<file path="config.mk">
export PLATFORM = ihp-sg13g2
export DESIGN_NAME = uart_tx_arbiter
export DESIGN_NICKNAME = d
export VERILOG_FILES = /design/src/rtl/uart_tx_arbiter_pkg.sv /design/src/rtl/uart_tx_arbiter_rr.sv /design/src/rtl/uart_tx_arbiter.sv
export SDC_FILE = /design/constraint.sdc
export NUM_CORES = 1
export LEC_CHECK = 0
export BUFFER_PORTS_ARGS = -buffer_cell sg13g2_buf_2
export CAP_MARGIN = 10
export CORE_MARGIN = 25
export CORE_UTILIZATION = 42
export CTS_CLUSTER_DIAMETER = 80
export DETAILED_ROUTE_END_ITERATION = 10
export PLACE_DENSITY = 0.7
export SLEW_MARGIN = 20
export SYNTH_ARGS = -nofsm -noshare
export SYNTH_HDL_FRONTEND = slang
export SYNTH_SLANG_ARGS = --single-unit
</file>
<file path="constraint.sdc">
create_clock -name tx_clk -period 2.2 [get_ports tx_clk]
set_input_delay 0.44 -clock tx_clk [delete_from_list [all_inputs] [get_ports tx_clk]]
set_output_delay 0.44 -clock tx_clk [all_outputs]
set_load 0.02 [all_outputs]
</file>
<file path="src/rtl/uart_tx_arbiter_pkg.sv">
// Shared types and helpers for the uart_tx byte arbiter and its round-robin picker.
package uart_tx_arbiter_pkg;

   typedef enum logic [2:0] {
      S_IDLE      = 3'd0,
      S_START     = 3'd1,
      S_WAIT_BUSY = 3'd2,
      S_WAIT_DONE = 3'd3,
      S_GAP       = 3'd4
   } arb_state_e;

   function automatic int max_int(input int a, input int b);
      return (a > b) ? a : b;
   endfunction

endpackage

</file>
<file path="src/rtl/uart_tx_arbiter_rr.sv">
// Combinational round-robin picker: first valid index at or after ptr, wrapping.
module rr_arbiter #(
   parameter int N_REQ = 4,
   parameter int IDX_W = 2
) (
   input  logic [N_REQ-1:0] valid,
   input  logic [IDX_W-1:0] ptr,
   output logic [N_REQ-1:0] winner,
   output logic [IDX_W-1:0] winner_idx,
   output logic             any_valid
);

   int   cand;
   logic found;

   always_comb begin
      winner     = '0;
      winner_idx = '0;
      found      = 1'b0;
      cand       = 0;
      for (int k = 0; k < N_REQ; k++) begin
         cand = int'(ptr) + k;
         if (cand >= N_REQ) cand = cand - N_REQ;
         if (!found && valid[IDX_W'(cand)]) begin
            found                     = 1'b1;
            winner[IDX_W'(cand)]      = 1'b1;
            winner_idx                = IDX_W'(cand);
         end
      end
   end

   assign any_valid = |valid;

endmodule

</file>
<file path="src/rtl/uart_tx_arbiter.sv">
// Shares one uart_tx serializer between N_REQ byte requesters: round-robin pick,
// one-cycle start strobe, busy tracking with timeout, then an idle gap.
module uart_tx_arbiter
   import uart_tx_arbiter_pkg::*;
#(
   parameter int N_REQ        = 4,
   parameter int DATA_W       = 8,
   parameter int GAP_CYCLES   = 2,
   parameter int BUSY_TIMEOUT = 16
) (
   input  logic                      tx_clk,
   input  logic                      rst,
   input  logic [N_REQ-1:0]          req_valid,
   input  logic [N_REQ*DATA_W-1:0]   req_data,
   output logic [N_REQ-1:0]          req_ready,
   output logic [N_REQ-1:0]          grant,
   output logic [DATA_W-1:0]         tx_data,
   output logic                      tx_start,
   input  logic                      tx_busy,
   output logic                      timeout_err,
   output logic                      active
);

   localparam int IDX_W = (N_REQ > 1) ? $clog2(N_REQ) : 1;
   localparam int CNT_W = $clog2(max_int(BUSY_TIMEOUT, GAP_CYCLES) + 1);
   localparam logic [CNT_W-1:0] CNT_MAX  = '1;
   localparam logic [CNT_W-1:0] TO_LAST  = CNT_W'(BUSY_TIMEOUT - 1);
   localparam logic [CNT_W-1:0] GAP_LAST = CNT_W'((GAP_CYCLES > 0) ? GAP_CYCLES - 1 : 0);

   arb_state_e        state;
   logic [IDX_W-1:0]  ptr;
   logic [CNT_W-1:0]  cnt;
   logic [CNT_W-1:0]  cnt_inc;
   logic [N_REQ-1:0]  win_onehot;
   logic [IDX_W-1:0]  win_idx;
   logic [IDX_W-1:0]  next_ptr;
   logic              any_valid;

   rr_arbiter #(
      .N_REQ (N_REQ),
      .IDX_W (IDX_W)
   ) u_rr (
      .valid      (req_valid),
      .ptr        (ptr),
      .winner     (win_onehot),
      .winner_idx (win_idx),
      .any_valid  (any_valid)
   );

   // Ready is only offered while idle and out of reset, so a held byte is never lost.
   assign req_ready = (state == S_IDLE && !rst) ? win_onehot : '0;
   assign active    = (state != S_IDLE);
   assign cnt_inc   = (cnt == CNT_MAX) ? cnt : cnt + 1'b1;
   assign next_ptr  = (win_idx == IDX_W'(N_REQ - 1)) ? '0 : win_idx + 1'b1;

   always_ff @(posedge tx_clk or posedge rst) begin
      if (rst) begin
         state       <= S_IDLE;
         ptr         <= '0;
         cnt         <= '0;
         grant       <= '0;
         tx_data     <= '0;
         tx_start    <= 1'b0;
         timeout_err <= 1'b0;
      end else begin
         tx_start    <= 1'b0;
         timeout_err <= 1'b0;
         case (state)
            S_IDLE: begin
               if (any_valid) begin
                  tx_data  <= req_data[int'(win_idx)*DATA_W +: DATA_W];
                  grant    <= win_onehot;
                  ptr      <= next_ptr;
                  cnt      <= '0;
                  tx_start <= 1'b1;
                  state    <= S_START;
               end
            end
            S_START: begin
               cnt   <= cnt_inc;
               state <= S_WAIT_BUSY;
            end
            // The timeout counter runs from the start strobe, so the pulse lands BUSY_TIMEOUT cycles after it.
            S_WAIT_BUSY: begin
               if (tx_busy) begin
                  state <= S_WAIT_DONE;
               end else if (cnt >= TO_LAST) begin
                  timeout_err <= 1'b1;
                  cnt         <= '0;
                  if (GAP_CYCLES > 0) begin
                     state <= S_GAP;
                  end else begin
                     state <= S_IDLE;
                     grant <= '0;
                  end
               end else begin
                  cnt <= cnt_inc;
               end
            end
            S_WAIT_DONE: begin
               if (!tx_busy) begin
                  cnt <= '0;
                  if (GAP_CYCLES > 0) begin
                     state <= S_GAP;
                  end else begin
                     state <= S_IDLE;
                     grant <= '0;
                  end
               end
            end
            S_GAP: begin
               if (cnt >= GAP_LAST) begin
                  state <= S_IDLE;
                  grant <= '0;
               end else begin
                  cnt <= cnt_inc;
               end
            end
            default: begin
               state <= S_IDLE;
               grant <= '0;
            end
         endcase
      end
   end

endmodule

</file>
======== After elaboration in Yosys (flattened, before gate mapping) ========
Cells that the tools add are included.
word-level totals
  bits of input ports ..................... 39
  register bits ........................... 24
  logic and storage cells ................. 126
cells by class
  magnitude comparators ................... 14
  shift operators ......................... 1
  eq/ne operators ......................... 12
  bitwise operators ....................... 4
  reduce and logical (&&, ||, !) cells .... 21
  muxes and demuxes ....................... 58
  $add $sub $neg .......................... 9
operator list
  operator             number
  $shiftx 32x6->8      1
  $mux 5               6
  $mux 4               7
  $pmux 5 s5           1
  $mux 1               20
  $mux 2               9
  $lt 2x4->1 const B   4
  $mux 3               5
  $pmux 3 s5           1
  $or 4x4->4           3
  $pmux 4 s3           1
  $ne 2x2->1 const B   5
  $ge 3x3->1 const B   3
  $bmux 1 s2           4
  $demux 1 s2          4
  $ge 2x1->1 const B   4
  $logic_and 1x1->1    8
  $sub 2x1->2 const B  4
  $add 2x2->3 const B  2
  $eq 3x2->1 const B   2
  $add 5x1->5 const B  1
  $eq 5x5->1 const B   1
  $ge 5x1->1 const B   1
  $ge 5x4->1 const B   1
  18 further kinds     21

======== Longest topological paths before layout ========
Gate-level depths: netlist of the first run.
  word-level depth ........................ 17
  depth in mapped cells ................... 7
  depth with buffers taken out ............ 6

======== Cells and area by module ========
Synthesis of the first run repeated with hierarchy kept, for this count alone.
second synthesis, totals
  cell total of the unflattened synthesis .. 154
  area total of the unflattened synthesis .. 2694.1 um^2
by module, submodules not included
  module           cells an instance  times used  area each (um^2)
  uart_tx_arbiter  127                1           2443.7
  rr_arbiter       27                 1           250.4

======== Worst setup path before layout of the first run ========
Ideal clock, no wire load.
  path kind ............................... input-to-output
  start ................................... input port req_valid[2]
  end ..................................... output port req_ready[1]
  setup slack ............................. 797 ps
  data arrival time ....................... 963 ps
  cell stages on the path ................. 4
  buffers on the path ..................... 0
  cells stage by stage .................... nor2b_1 o21ai_1 nand3_1 nor3_1
on the way
  longest elaborated chain between the ends .. 14
  elaborated cells on any way between the ends .. 29
  those cells by class .................... 20 x mux; 3 x bitwise; 6 x reduce/logical
RTL lines
  what                                       RTL line                  text
  start: declaration                         uart_tx_arbiter.sv:13     input logic [N_REQ-1:0] req_valid,
  $bmux 1 s2                                 uart_tx_arbiter_rr.sv:24  if (!found && valid[IDX_W'(cand)]) begin
  $mux 1 (not written as such) (2 in a row)  uart_tx_arbiter_rr.sv:24
  $mux 1                                     uart_tx_arbiter_rr.sv:24
  $logic_not 1->1                            uart_tx_arbiter_rr.sv:24
  $logic_and 1x1->1                          uart_tx_arbiter_rr.sv:24
  $mux 1                                     uart_tx_arbiter_rr.sv:24
  $logic_not 1->1                            uart_tx_arbiter_rr.sv:24
  $logic_and 1x1->1                          uart_tx_arbiter_rr.sv:24
  $mux 1                                     uart_tx_arbiter_rr.sv:24
  $logic_not 1->1                            uart_tx_arbiter_rr.sv:24
  $logic_and 1x1->1                          uart_tx_arbiter_rr.sv:24
  $mux 4 *                                   uart_tx_arbiter_rr.sv:24
  $mux 4 *                                   uart_tx_arbiter.sv:51     assign req_ready = (state == S_IDLE && !rst) ? win_onehot : '0;
  end: declaration                           uart_tx_arbiter.sv:15     output logic [N_REQ-1:0] req_ready,
Every way passes the cells marked *; elsewhere a longest branch is shown, timed or not. The select of a mux whose other input is x is not followed.

======== Worst setup path in the final report of the first run ========
  start ................................... register state[1]
  end ..................................... output port req_ready[1]
on the way
  longest elaborated chain between the ends .. 3
RTL lines
  what                      RTL line               text
  start: declaration        uart_tx_arbiter.sv:30  arb_state_e state;
  start signal: assignment  uart_tx_arbiter.sv:58  state <= S_IDLE;
  start signal: assignment  uart_tx_arbiter.sv:76  state <= S_START;
  start signal: assignment  uart_tx_arbiter.sv:81  state <= S_WAIT_BUSY;
  $logic_not 3->1           uart_tx_arbiter.sv:51
  $logic_and 1x1->1         uart_tx_arbiter.sv:51
  $mux 4                    uart_tx_arbiter.sv:51
Every way passes these cells.

==> results of run 1 <==
[routing by layer]
layer   part of all wire [%]  vias to the layer above
Metal3                    37                       24
Metal1                     -                      640
Metal4                   3.2                        0
Metal5                     0                        -
Metal2                    60                      526
[sequential cells by signal, indices dropped and copies added (netlist names)]
name / flops
timeout_err: 1
tx_start: 1
cnt: 5
tx_data: 8
grant: 2
state: 3
ptr: 2
[how the worst max path moves through the flow]
stage                                         to
final                               req_ready[1]
after detailed placement  tx_data[7]$_DFFE_PP0P_
after floorplan                     req_ready[1]
after global placement    tx_data[6]$_DFFE_PP0P_
after global routing                req_ready[1]
after CTS                           req_ready[1]
[critical path, delay by kind of cell, from the launching register on]
family,cells,cell delay (ns)
buffers and inverters,1,0.13
flip-flops,1,0.23
AND/OR/NAND/NOR,4,0.56
[cells by family (layout without fill, tap and decap cells)]
group / after synthesis / count (layout)
AO/OA/AOI/OAI: 29 / 29
XOR/XNOR: 1 / 1
buffers and inverters: 18 / 76
flip-flops: 22 / 22
multiplexers: 17 / 17
other: 1 / 4
AND/OR/NAND/NOR: 51 / 51
[Yosys cell counts (2+ instances only)]
cell and n:
sg13g2_nand3_1 7, sg13g2_mux4_1 8, sg13g2_or2_1 3, sg13g2_o21ai_1 13, sg13g2_a22oi_1 5, sg13g2_inv_1 8, sg13g2_nor2_1 11, sg13g2_dfrbpq_1 22
sg13g2_buf_2 2, sg13g2_and2_1 3, sg13g2_mux2_1 9, sg13g2_nand2b_1 5, sg13g2_a21o_1 3, sg13g2_nor3_1 4, sg13g2_buf_4 2, sg13g2_a21oi_1 7
sg13g2_nand2_1 10, sg13g2_buf_1 4, sg13g2_nor2b_1 2
[metrics by stage]
| step | cells | instance area [sq um] |
|---|---|---|
| finish | 200 | 2990 |
| floorplan | 142 | 2470 |
| global placement | 193 | 2910 |
| CTS | 200 | 2990 |
| detailed placement | 193 | 2910 |
| global route | 200 | 2990 |
[area by class of cell]
class,count,area (sq um),area share (%)
Inverter,9,50.8,1.70
Sequential cell,22,1080,36.0
Timing Repair Buffer,60,533,17.8
Tie cell,4,29.0,0.971
Clock inverter,2,10.9,0.364
Clock buffer,5,72.6,2.43
Multi-Input combinational cell,98,1220,40.7
[power breakdown]
| part | total, mW | internal [mW] | switching [mW] |
|---|---|---|---|
| Combinational | 0.716 | 0.366 | 0.350 |
| Sequential | 0.842 | 0.768 | 0.0737 |
| Clock | 0.171 | 0.0864 | 0.0846 |
==> impl_summary.md, run 1 <==
Status
The run finished with clean final reports.

Clock tree
The clock tree from TritonCTS is built. Clock-pin slew was measured on the worst setup and hold paths at around 0.05 ns. The deepest level of the CTS H-tree is 2. The number of CTS-inserted buffers is 5. The largest buffer count on any clock path is 2. Clock latency on the worst-skew pair, taken at its later pin, is 0.19 ns.

The cell sitting at the root of the clock tree is a sg13g2_buf_4. The number of gates resized after CTS was 0. In this run, post-CTS hold repair placed 0 buffers. The sink count of the clock tree is 22.

The number of setup buffers added after CTS is 0.

Logic synthesis
The post-synthesis area per instance is 17.6 sq um. The sequential share of the synthesized area is 44.0%. For this run, the number of Yosys warnings is 1. The number of library cell types mapped by synthesis is 30. By area, the combinational part of the netlist is dominated by multiplexers.

The mux share of post-synthesis cell area is 19.1%. Summing the areas of all and, or, nand and nor instances in the mapped netlist gives around 18% of the synthesized area. The xor-xnor portion of the synthesized cell area is 0.592%. Sorting the synthesized cells by area gives the leading types as sg13g2_dfrbpq_1 44%, sg13g2_mux4_1 12%, sg13g2_mux2_1 6.7%.

The area share of the largest cell type after synthesis is 44.0%. The cell type with the largest total area after synthesis is sg13g2_dfrbpq_1. The synthesized-area fraction occupied by ao, oa, aoi and oai cells is 11.8%. Synthesis produced approximately 140 cells.

The area of the mapped netlist is 2450 sq um. In this run, synthesis produced a sequential element count of 22. Among all flip-flop cells after synthesis, the most frequent one is sg13g2_dfrbpq_1.

Power
The design draws 1.73 mW. IR analysis of the VDD net gives a maximum drop of ~4.6 mV. The analysis attributes to cell leakage a power of 168 nW. For this design the ratio of total power to cell area is 578 nW/um^2.

Die
Across the placement rows, the number of tap cells is 0. For this configuration, the core starts out at a cell density of 45.0%. The die is 126 microns wide. The die covers between 15000 and 20000 sq um.

The core area is 5450 sq um. In this run the count of I/O pins placed on the die edge is 58. The number of rows in the core area is 19. The y dimension of the die is ~130 microns.

Worst setup path
The path type of the worst setup path is reg2out. The register-to-register path setup slack is 0.80 ns. The worst setup path is captured at a primary output.

The slowest cell on the critical path is sg13g2_dfrbpq_1. The startpoint type of the worst setup path is a flop. The number of cells on the worst reg-to-reg path is 6. In this run the critical register-to-register path is captured at tx_data[0]$_DFFE_PP0P_.

In this run the worst setup path begins at state[1]$_DFFE_PP0P_. In this run the critical register-to-register path is launched from ptr[0]$_DFFE_PP0P_. STA puts the critical path data arrival time at 1.12 ns. On the worst path, the slowest cell contributes a delay of 0.23 ns. STA puts the critical path data required time at 1.76 ns. Along the worst path, the maximum fanout reaches 7. The signal on the critical path passes through or2_1, nor2_1, nand2_1, nor3_1, buf_2.

Global routing
Global routing used 5.08% of the available tracks. The Metal3 layer usage reported by global route is 6.51%. The first global-routing pass estimated 8.72 mm of wire. The routing usage on Metal4 is 0.408%. The residual overflow from global routing is 0. The initial antenna violation count is 0. Entering global routing, the biggest net connects 9 pins. The global routing usage on Metal2 is 14.4%. The number of global-route vias before repair is 1274. The highest-utilization routing layer at the global route stage is Metal2.

Timing
The clock period could shrink to approximately 1.6 ns. The upper clock frequency limit is between 0.6 and 0.7 GHz. Measured against its own limit, the worst slew margin works out to 91.1%. The post-route setup TNS is 0 ns. Setup violations remaining at the end of the flow were counted as 0.

In the post-route analysis, the smallest setup slack over all paths is 0.641 ns. The number of max-slew violations in the final report is 0. The share of the clock period used by the worst path is between 70 and 80%. The clock skew after layout is approximately 0.0063 ns. The number of max-fanout violations in the final report is 0. At the pin with the least slew margin, the transition time is 0.224 ns. Setup repair after global routing left no endpoint under its margin.

The number of endpoints with negative hold slack in the final report is 0. The tightest hold margin is between 0.2 and 0.3 ns.

Placed design
The minimum setup slack after placement is 0.522 ns. The total of buffers placed on input and output ports is 53. Detailed placement finished with a half-perimeter wire length of approximately 4.8 mm. At the end of routability-driven placement, the weighted congestion stood at 0.526.

Detailed routing
Wire segments on Metal3 add up to 2.05 mm in the final route. The detailed router finished its first iteration with 66 violations. The remaining antenna violation count after routing is 0. The via total after detailed routing is 1190.

Using the TritonRoute via totals, the vias-per-cell ratio works out to 5.95. The count of TritonRoute iterations in the first routing pass is 4. The Metal4 wire length is between 150 and 200 microns. After detailed routing, the average wire length per cell comes to 28.0 microns.

For this run, design rule violations remaining after detail routing come to 0. For this block, wires on Metal2 add up to ~3.4 mm. The final routed wirelength across all metal layers is 5.59 mm.

Cells and area
The count of antenna diodes in the layout is 0. The count of fill cells added during filler insertion is 318. The number of nets in the finished design is 239. The layout-stage area growth over the synthesis result is 22.0%.

The core utilization of the finished layout is ~55%. Leaving out fill and tap cells, the most frequent cell in the layout is sg13g2_buf_2. The share of final-layout standard cells stronger than drive strength 1 is 30.5%.

In the layout the commonest cells are 54 x sg13g2_buf_2, 22 x sg13g2_dfrbpq_1, 13 x sg13g2_o21ai_1.

Worst hold path
The tightest min-delay check is of the reg2reg type. The worst hold path passes through 2 cells. In this run the most critical hold path is launched from grant[0]$_DFFE_PP0P_. For hold timing, the worst endpoint is grant[0]$_DFFE_PP0P_.

Run
The number of max-cap violations is 0.
(Power assumes the default switching activity.)
==> run 2: changes to the inputs <==
clock period = 1.5 ns   (was 2.2 ns; I/O delays follow)
==> impl_summary.md, run 2 (same netlist as run 1, synthesis figures left out) <==
Worst hold path
In this run the worst hold path is classified as in2reg.

Cells and area
The most common cell after layout, fill and taps aside is sg13g2_buf_2. The cell area after layout is 3020 sq um. The number of standard cells in the final layout excluding fillers is ~200.

The largest register by flop count is tx_data. Leaving out fill and tap cells, the most frequent cells in the layout are 53 x sg13g2_buf_2, 22 x sg13g2_dfrbpq_1, 13 x sg13g2_o21ai_1. The layout-stage area growth over the synthesis result is 23.3%. The count of antenna diodes in the layout is 0. The largest registers in the layout are tx_data (8), cnt (5), state (3).

In the final layout, the share of cells above drive strength 1 is between 30% and 40%. The number of nets in the finished design is 240. The flip-flop count of the largest register, all copies and words added is 8.

Global routing
In the global route stage, overall resource usage came out at 4.92%. The initial antenna violation count is 0. The number of global-route vias before repair is 1234. The first-pass GRT wire length is about 8.4 mm.

Entering global routing, the biggest net connects 9 pins. For this run the aggregate overflow at the end of global routing stands at 0.

Detailed routing
After detailed routing, the average wire length per cell comes to 27.8 microns. The number of violations reported at the end of detailed-routing iteration 0 is 63. The wire length the detailed router placed on Metal2 is roughly 3.4 mm. The final routed wirelength across all metal layers is 5.58 mm. Using the TritonRoute via totals, the vias-per-cell ratio works out to 5.93.

Detailed routing placed a total of 2.07 mm of wire on Metal3. Detailed routing placed a total of 139 microns of wire on Metal4. The count of TritonRoute iterations in the first routing pass is 4. The total DRC errors in the routed layout is 0. The via total after detailed routing is between 1000 and 1500. In this run the remaining antenna-violating nets after routing total 0.

Timing
The number of max-slew violations in the final report came to 0. The post-route setup TNS is 0 ns. The number of endpoints with negative hold slack in the final report was 0. The setup violation total in the final timing report is 0. Setup repair after global routing left no endpoint under its margin. The number of max-fanout violations in the final report is 0. The clock arrives with 0.00390 ns of skew.

The worst path uses between 90% and 100% of the clock period. For the finished layout, the period the worst path requires is 1.37 ns. The transition time at the pin with the least slew margin is 0.229 ns. The worst-case headroom to the max-slew limit is roughly 91%.

Setup slack on the critical path of the routed design comes to 0.128 ns. Timing would allow up to 0.729 GHz.

Placed design
The congestion estimate from routability-driven global placement came to 0.527. Detailed placement ended at an HPWL of around 4.8 mm. The placed instance area is between 2000 and 3000 sq um. The cell count after placement is 194.

The count of buffers added on input and output ports is 53. Timing analysis after detailed placement gives a worst setup slack of 0.0804 ns.

Die
The flow inserted 0 tap cells. The starting utilization of the core area is 45.0%. In this run the horizontal extent of the chip is 126 microns. The core area is 5450 sq um. The die area is roughly 16000 sq um. The floorplan has 19 rows.

58 I/O pins were placed. The y dimension of the die is about 130 microns.

Clock tree
Clock-pin slew was measured on the worst setup and hold paths at 0.04 ns. Post-CTS timing repair inserted 0 buffers for setup. The number of CTS-inserted buffers is 5. The root buffer cell chosen for the clock tree is sg13g2_buf_4. The deepest level of the CTS H-tree is 2.

The largest buffer count on any clock path is 2. The clock reaches the later pin of the worst-skew pair after 0.19 ns. The sink count of the clock tree is 22. TritonCTS built the clock tree.

Power
For this design the ratio of total power to cell area is approximately 850 nW/um^2. The cell leakage power is 168 nW. IR analysis of the VDD net gives a maximum drop of 4.17 mV.

Worst setup path
The path type of the worst setup path is reg2out. The required time of the worst setup path is about 1.2 ns. Of all nets on the critical path, the largest fanout is 7.

The sort of element at the end of the critical path is a primary output. The arrival time of data at the critical path endpoint is between 1 and 1.5 ns. The worst setup path is launched from a flop.

Run
Max-cap violations in this run came to 0.

Status
The flow ran to the end, and the final reports show no timing, DRC or antenna violations.
==> run 2: changes by cell type in the layout (fill, tap and decap cells not counted) <==
| cell | delta |
|---|---|
| sg13g2_nand2_2 | +1 |
| sg13g2_nand2_1 | -1 |
| sg13g2_buf_2 | -1 |
| sg13g2_buf_4 | +1 |
| sg13g2_buf_8 | +1 |
==> run 2: final timing paths <==
path	slack [ns]	cells past startpoint	from	end
worst max-delay path	0.13	5	state[1]$_DFFE_PP0P_	req_ready[1]
worst min-delay path	0.27	2	tx_busy	timeout_err$_DFF_PP0_
worst max register to register	0.21	6	ptr[0]$_DFFE_PP0P_	tx_data[4]$_DFFE_PP0P_
worst min register to register	0.29	2	grant[1]$_DFFE_PP0P_	grant[1]$_DFFE_PP0P_
max in group asynchronous	0.80	3	rst	cnt[1]$_DFFE_PP0P_
min in group asynchronous	0.47	2	rst	ptr[1]$_DFFE_PP0P_
==> run 2: layout make-up <==
| type | instances | area, sq um |
|---|---|---|
| multi-input combinational | 98 | 1220 |
| tie | 4 | 29.0 |
| fill | 309 | 2420 |
| clock buffer | 5 | 72.6 |
| timing repair buffer | 61 | 562 |
| inverter | 9 | 50.8 |
| sequential | 22 | 1080 |
| clock inverter | 2 | 10.9 |
==> run 2: power by group <==
part	total [mW]	switching, mW	internal, mW
Combinational	1.08	0.517	0.561
Sequential	1.24	0.109	1.13
Clock	0.249	0.122	0.127
==> run 2: critical path: stages (launching register included) <==
cell,delay (ns)
sg13g2_dfrbpq_1,0.23
sg13g2_or2_1,0.14
sg13g2_nor2_1,0.13
sg13g2_nand2_2,0.12
sg13g2_nor3_1,0.13
sg13g2_buf_2,0.14
==> run 2: stage by stage <==
| step | util, % | hold slack, ns | power [mW] |
|---|---|---|---|
| after floorplan | - | 0.280 | 2.05 |
| after global placement | 53.9 | 0.288 | 2.30 |
| after detailed placement | 53.9 | 0.286 | 2.33 |
| after CTS | 55.4 | 0.270 | 2.58 |
| after global routing | 55.5 | 0.272 | 2.73 |
| final | 55.5 | 0.275 | 2.56 |
==> run 2: what timing repair did <==
action,in CTS,in global routing
resized for setup,0,1
hold endpoints to repair,0,0
endpoints found under the setup margin,0,2
hold buffers,0,0
==> run 2: layer usage <==
metal	track usage [%]	vias to the layer above	part of all wire, %
Metal5	0	-	0
Metal4	0.233	0	2.5
Metal3	6.63	23	37
Metal2	13.7	530	61
Metal1	-	639	-
==> run 3: changes to the inputs <==
ABC_AREA = 1   (was unset)
PLACE_DENSITY = 0.66   (was 0.7)
SKIP_CTS_REPAIR_TIMING = 1   (was unset)
==> impl_summary.md, run 3 <==
Logic synthesis
The area share of the largest cell type after synthesis is about a third. After synthesis, the cell types taking the most area are sg13g2_dfrbpq_1 34%, sg13g2_nand2_1 13%, sg13g2_nand3_1 8.2%. The synthesized netlist devotes 0.455% of its cell area to XOR and XNOR gates.

Synthesis inferred 22 register bits. The area of the mapped netlist is approximately 3200 sq um. The portion of synthesized area spent on multiplexers is 0%. The simple-gate area share of the yosys netlist is 45.9%.

The sequential share of the synthesized area is 33.8%. For this run, the number of Yosys warnings is 1. The combinational family with the most area after synthesis is simple AND/OR/NAND/NOR gates. A synthesized cell averages 12.2 sq um. The top flip-flop cell by instance count after synthesis is sg13g2_dfrbpq_1. The synthesized netlist contains 28 unique library cells. The commonest cells after synthesis are 55 x sg13g2_nand2_1, 36 x sg13g2_inv_1, 29 x sg13g2_nand3_1, 24 x sg13g2_nor2_1, 22 x sg13g2_dfrbpq_1. The instance count of the mapped netlist is 261.

The most frequently used cell type in the post-synthesis netlist is sg13g2_nand2_1. Summing the areas of all compound-gate instances in the mapped netlist gives 5.17% of the synthesized area. The cell type with the largest total area after synthesis is sg13g2_dfrbpq_1.

Cells and area
In the final layout, the registers with the most flip-flops are tx_data (8), cnt (5), state (3). The register with the most flip-flops in the layout has 8 of them. The most common cell after layout, fill and taps aside is sg13g2_buf_2. The repair_antennas step left the layout with diodes totalling 0. The layout-stage area growth over the synthesis result is 34.0%. Registers take 1080 sq um. The post-route netlist has 27.7% of its cells at a drive strength greater than 1.

The core utilization of the finished layout is 59.5%. The count of fill cells added during filler insertion is 447. The number of nets in the finished design is between 400 and 500. The largest register by flop count is tx_data. The finished layout holds 379 standard cells, fillers aside. The area occupied by multi-input gates is 1690 sq um. Leaving out fill and tap cells, the most frequent cells in the layout are 58 x sg13g2_buf_2, 52 x sg13g2_nand2_1, 52 x sg13g2_buf_1.

Global routing
Summed over all layers, the global routing overflow is 0. The first-pass GRT wire length is 12.1 mm. The initial antenna violation count is 0. The total track usage is 5.34%.

The number of global-route vias before repair is around 2000. Entering global routing, the biggest net connects 9 pins.

Die
The die area is 18800 sq um. The number of rows in the core area is 22. From left edge to right edge, the die measures ~140 microns. The count of boundary I/O pins is 58. The initial utilization of the core area, before any placement, comes to 44.4%. In this run the standard cell core region covers 7190 sq um.

The floorplan step set the die height to 137 microns. The well tap count is 0.

Worst setup path
The critical path goes through xnor2_1, nand2b_1, nand3_1, nand2_2, nand4_1, nand3_1, nand3_1, nor2_2, buf_8. The arrival time of data at the critical path endpoint is 1.50 ns. Along the worst path, the maximum fanout reaches 7. The delay of the slowest cell on the worst path is 0.25 ns. The sort of element at the end of the critical path is a primary output. Together, buffers and inverters on the worst path number 1. The startpoint type of the worst setup path is a flop. Among the stages of the critical path, the cell type that occurs most often is sg13g2_nand3_1. Among cell families on the critical path, the largest total delay comes from simple AND/OR/NAND/NOR gates. The setup path with the least slack is of type reg2out. The largest individual stage delay along the critical path comes from the cell sg13g2_dfrbpq_2.

For the worst setup path, the data required time is 1.20 ns.

Clock tree
The largest buffer count on any clock path is 2. Buffers inserted during clock tree synthesis total 5. Clock tree synthesis selected as its root buffer the cell sg13g2_buf_4.

At the later pin of the worst-skew pair, clock insertion delay measures 0.20 ns. After clock tree synthesis, the clock-pin slew on the worst setup and hold paths is 0.04 ns. The deepest level of the CTS H-tree is 2. The clock tree from TritonCTS is built. The sink count of the clock tree is 22.

Timing
The upper clock frequency limit is 0.557 GHz. At the pin with the least slew margin, the transition time is 0.244 ns. The worst-case headroom to the max-slew limit is between 90% and 100%.

Setup repair after global routing could not meet its margin everywhere. The clock skew after layout is 0.00688 ns. The number of endpoints with negative hold slack in the final report is 0.

For the final routed database, the setup TNS stands at -1.82 ns. In the post-route analysis, the smallest setup slack over all paths is -0.297 ns. The share of the clock period used by the worst path is 120%. After layout, the minimum clock period comes to 1.80 ns.

The number of max-slew violations in the final report is 0. The setup violation total in the final timing report is 11. The number of max-fanout violations in the final report is 0.

Status
The flow ran to the end, but the final reports show violations. The checks that failed: negative setup slack.

Detailed routing
Using the TritonRoute via totals, the vias-per-cell ratio works out to 5.22. After detailed routing, the average wire length per cell comes to 19.9 microns. The routed length on Metal3 is roughly 3.3 mm. For this run, design rule violations remaining after detail routing come to 0.

The wire length the detailed router placed on Metal2 is 4.04 mm. The Metal4 wire length is 168 microns. The count of TritonRoute iterations in the first routing pass is 4. The final layout contains routed wiring with a total length of 7.55 mm. The first routing iteration left 149 violations.

The count of nets left with antenna violations once routing finished came out at 0. Across all layers, the routed design uses 1977 vias.

Worst hold path
The path category of the worst min-delay check is reg2reg.

Placed design
The cell count after placement is 357. The total of buffers placed on input and output ports is 53. The detailed placer's ending HPWL is between 6 and 7 mm. At the end of routability-driven placement, the weighted congestion stood at 0.529.

The minimum setup slack after placement is -0.207 ns.

Run
Across the run, the number of max-cap violations was 0.
## run 3: cell count changes in the layout (fill, tap and decap cells not counted), sizes merged, moves of 4 or more
cell    delta
buf       +62
nand2     +45
inv       +30
nand3     +22
nand4     +18
nor2      +17
nand2b    +15
mux2       -9
mux4       -8
a21oi      -4
a22oi      -4
## run 3: cell families after synthesis
| group | after synthesis |
|---|---|
| simple gates | 165 |
| buf+inv | 54 |
| flops | 22 |
| compound gates | 18 |
| xor+xnor | 1 |
| other cells | 1 |
## run 3: final timing paths
path	from	to	slack, ns	cells past startpoint
max	ptr[0]$_DFFE_PP0P_	req_ready[1]	-0.30	9
min	grant[1]$_DFFE_PP0P_	grant[1]$_DFFE_PP0P_	0.29	2
max reg2reg	ptr[0]$_DFFE_PP0P_	tx_data[6]$_DFFE_PP0P_	-0.18	14
max in group asynchronous	rst	state[0]$_DFFE_PP0P_	0.70	3
min in group asynchronous	rst	tx_data[7]$_DFFE_PP0P_	0.49	2
min reg2reg	grant[1]$_DFFE_PP0P_	grant[1]$_DFFE_PP0P_	0.29	2
## run 3: area by class of cell
class                   count  area share [%]
clock buffers               6            1.87
clock inverters             2           0.254
inverters                  39            5.26
multi-input cells         184            39.4
flip-flops and latches     22            25.2
tie cells                   4           0.679
repair buffers            122            27.3
## run 3: per-layer routing
metal / vias to the layer above / share of wire (%) / GRT usage [%]
Metal5: - / 0 / 0
Metal1: 1084 / - / -
Metal3: 48 / 44 / 8.47
Metal2: 845 / 54 / 13.4
Metal4: 0 / 2.2 / 0
## run 3: tightest hold or removal path, cell delays in order, from the launching register on
cell and delay (ns):
sg13g2_dfrbpq_1 0.18, sg13g2_nand2_1 0.04, sg13g2_nand2_1 0.04
## run 3: through the flow
step	hold slack, ns	area (sq um)
CTS	0.296	4040
global placement	0.283	3950
detailed placement	0.283	3950
floorplan	0.282	3250
finish	0.295	4280
global route	0.315	4280
Power of run 3 is left out: the tool's default activity adds up to more than one toggle a clock period on the data nets, which glitch-free logic cannot reach.
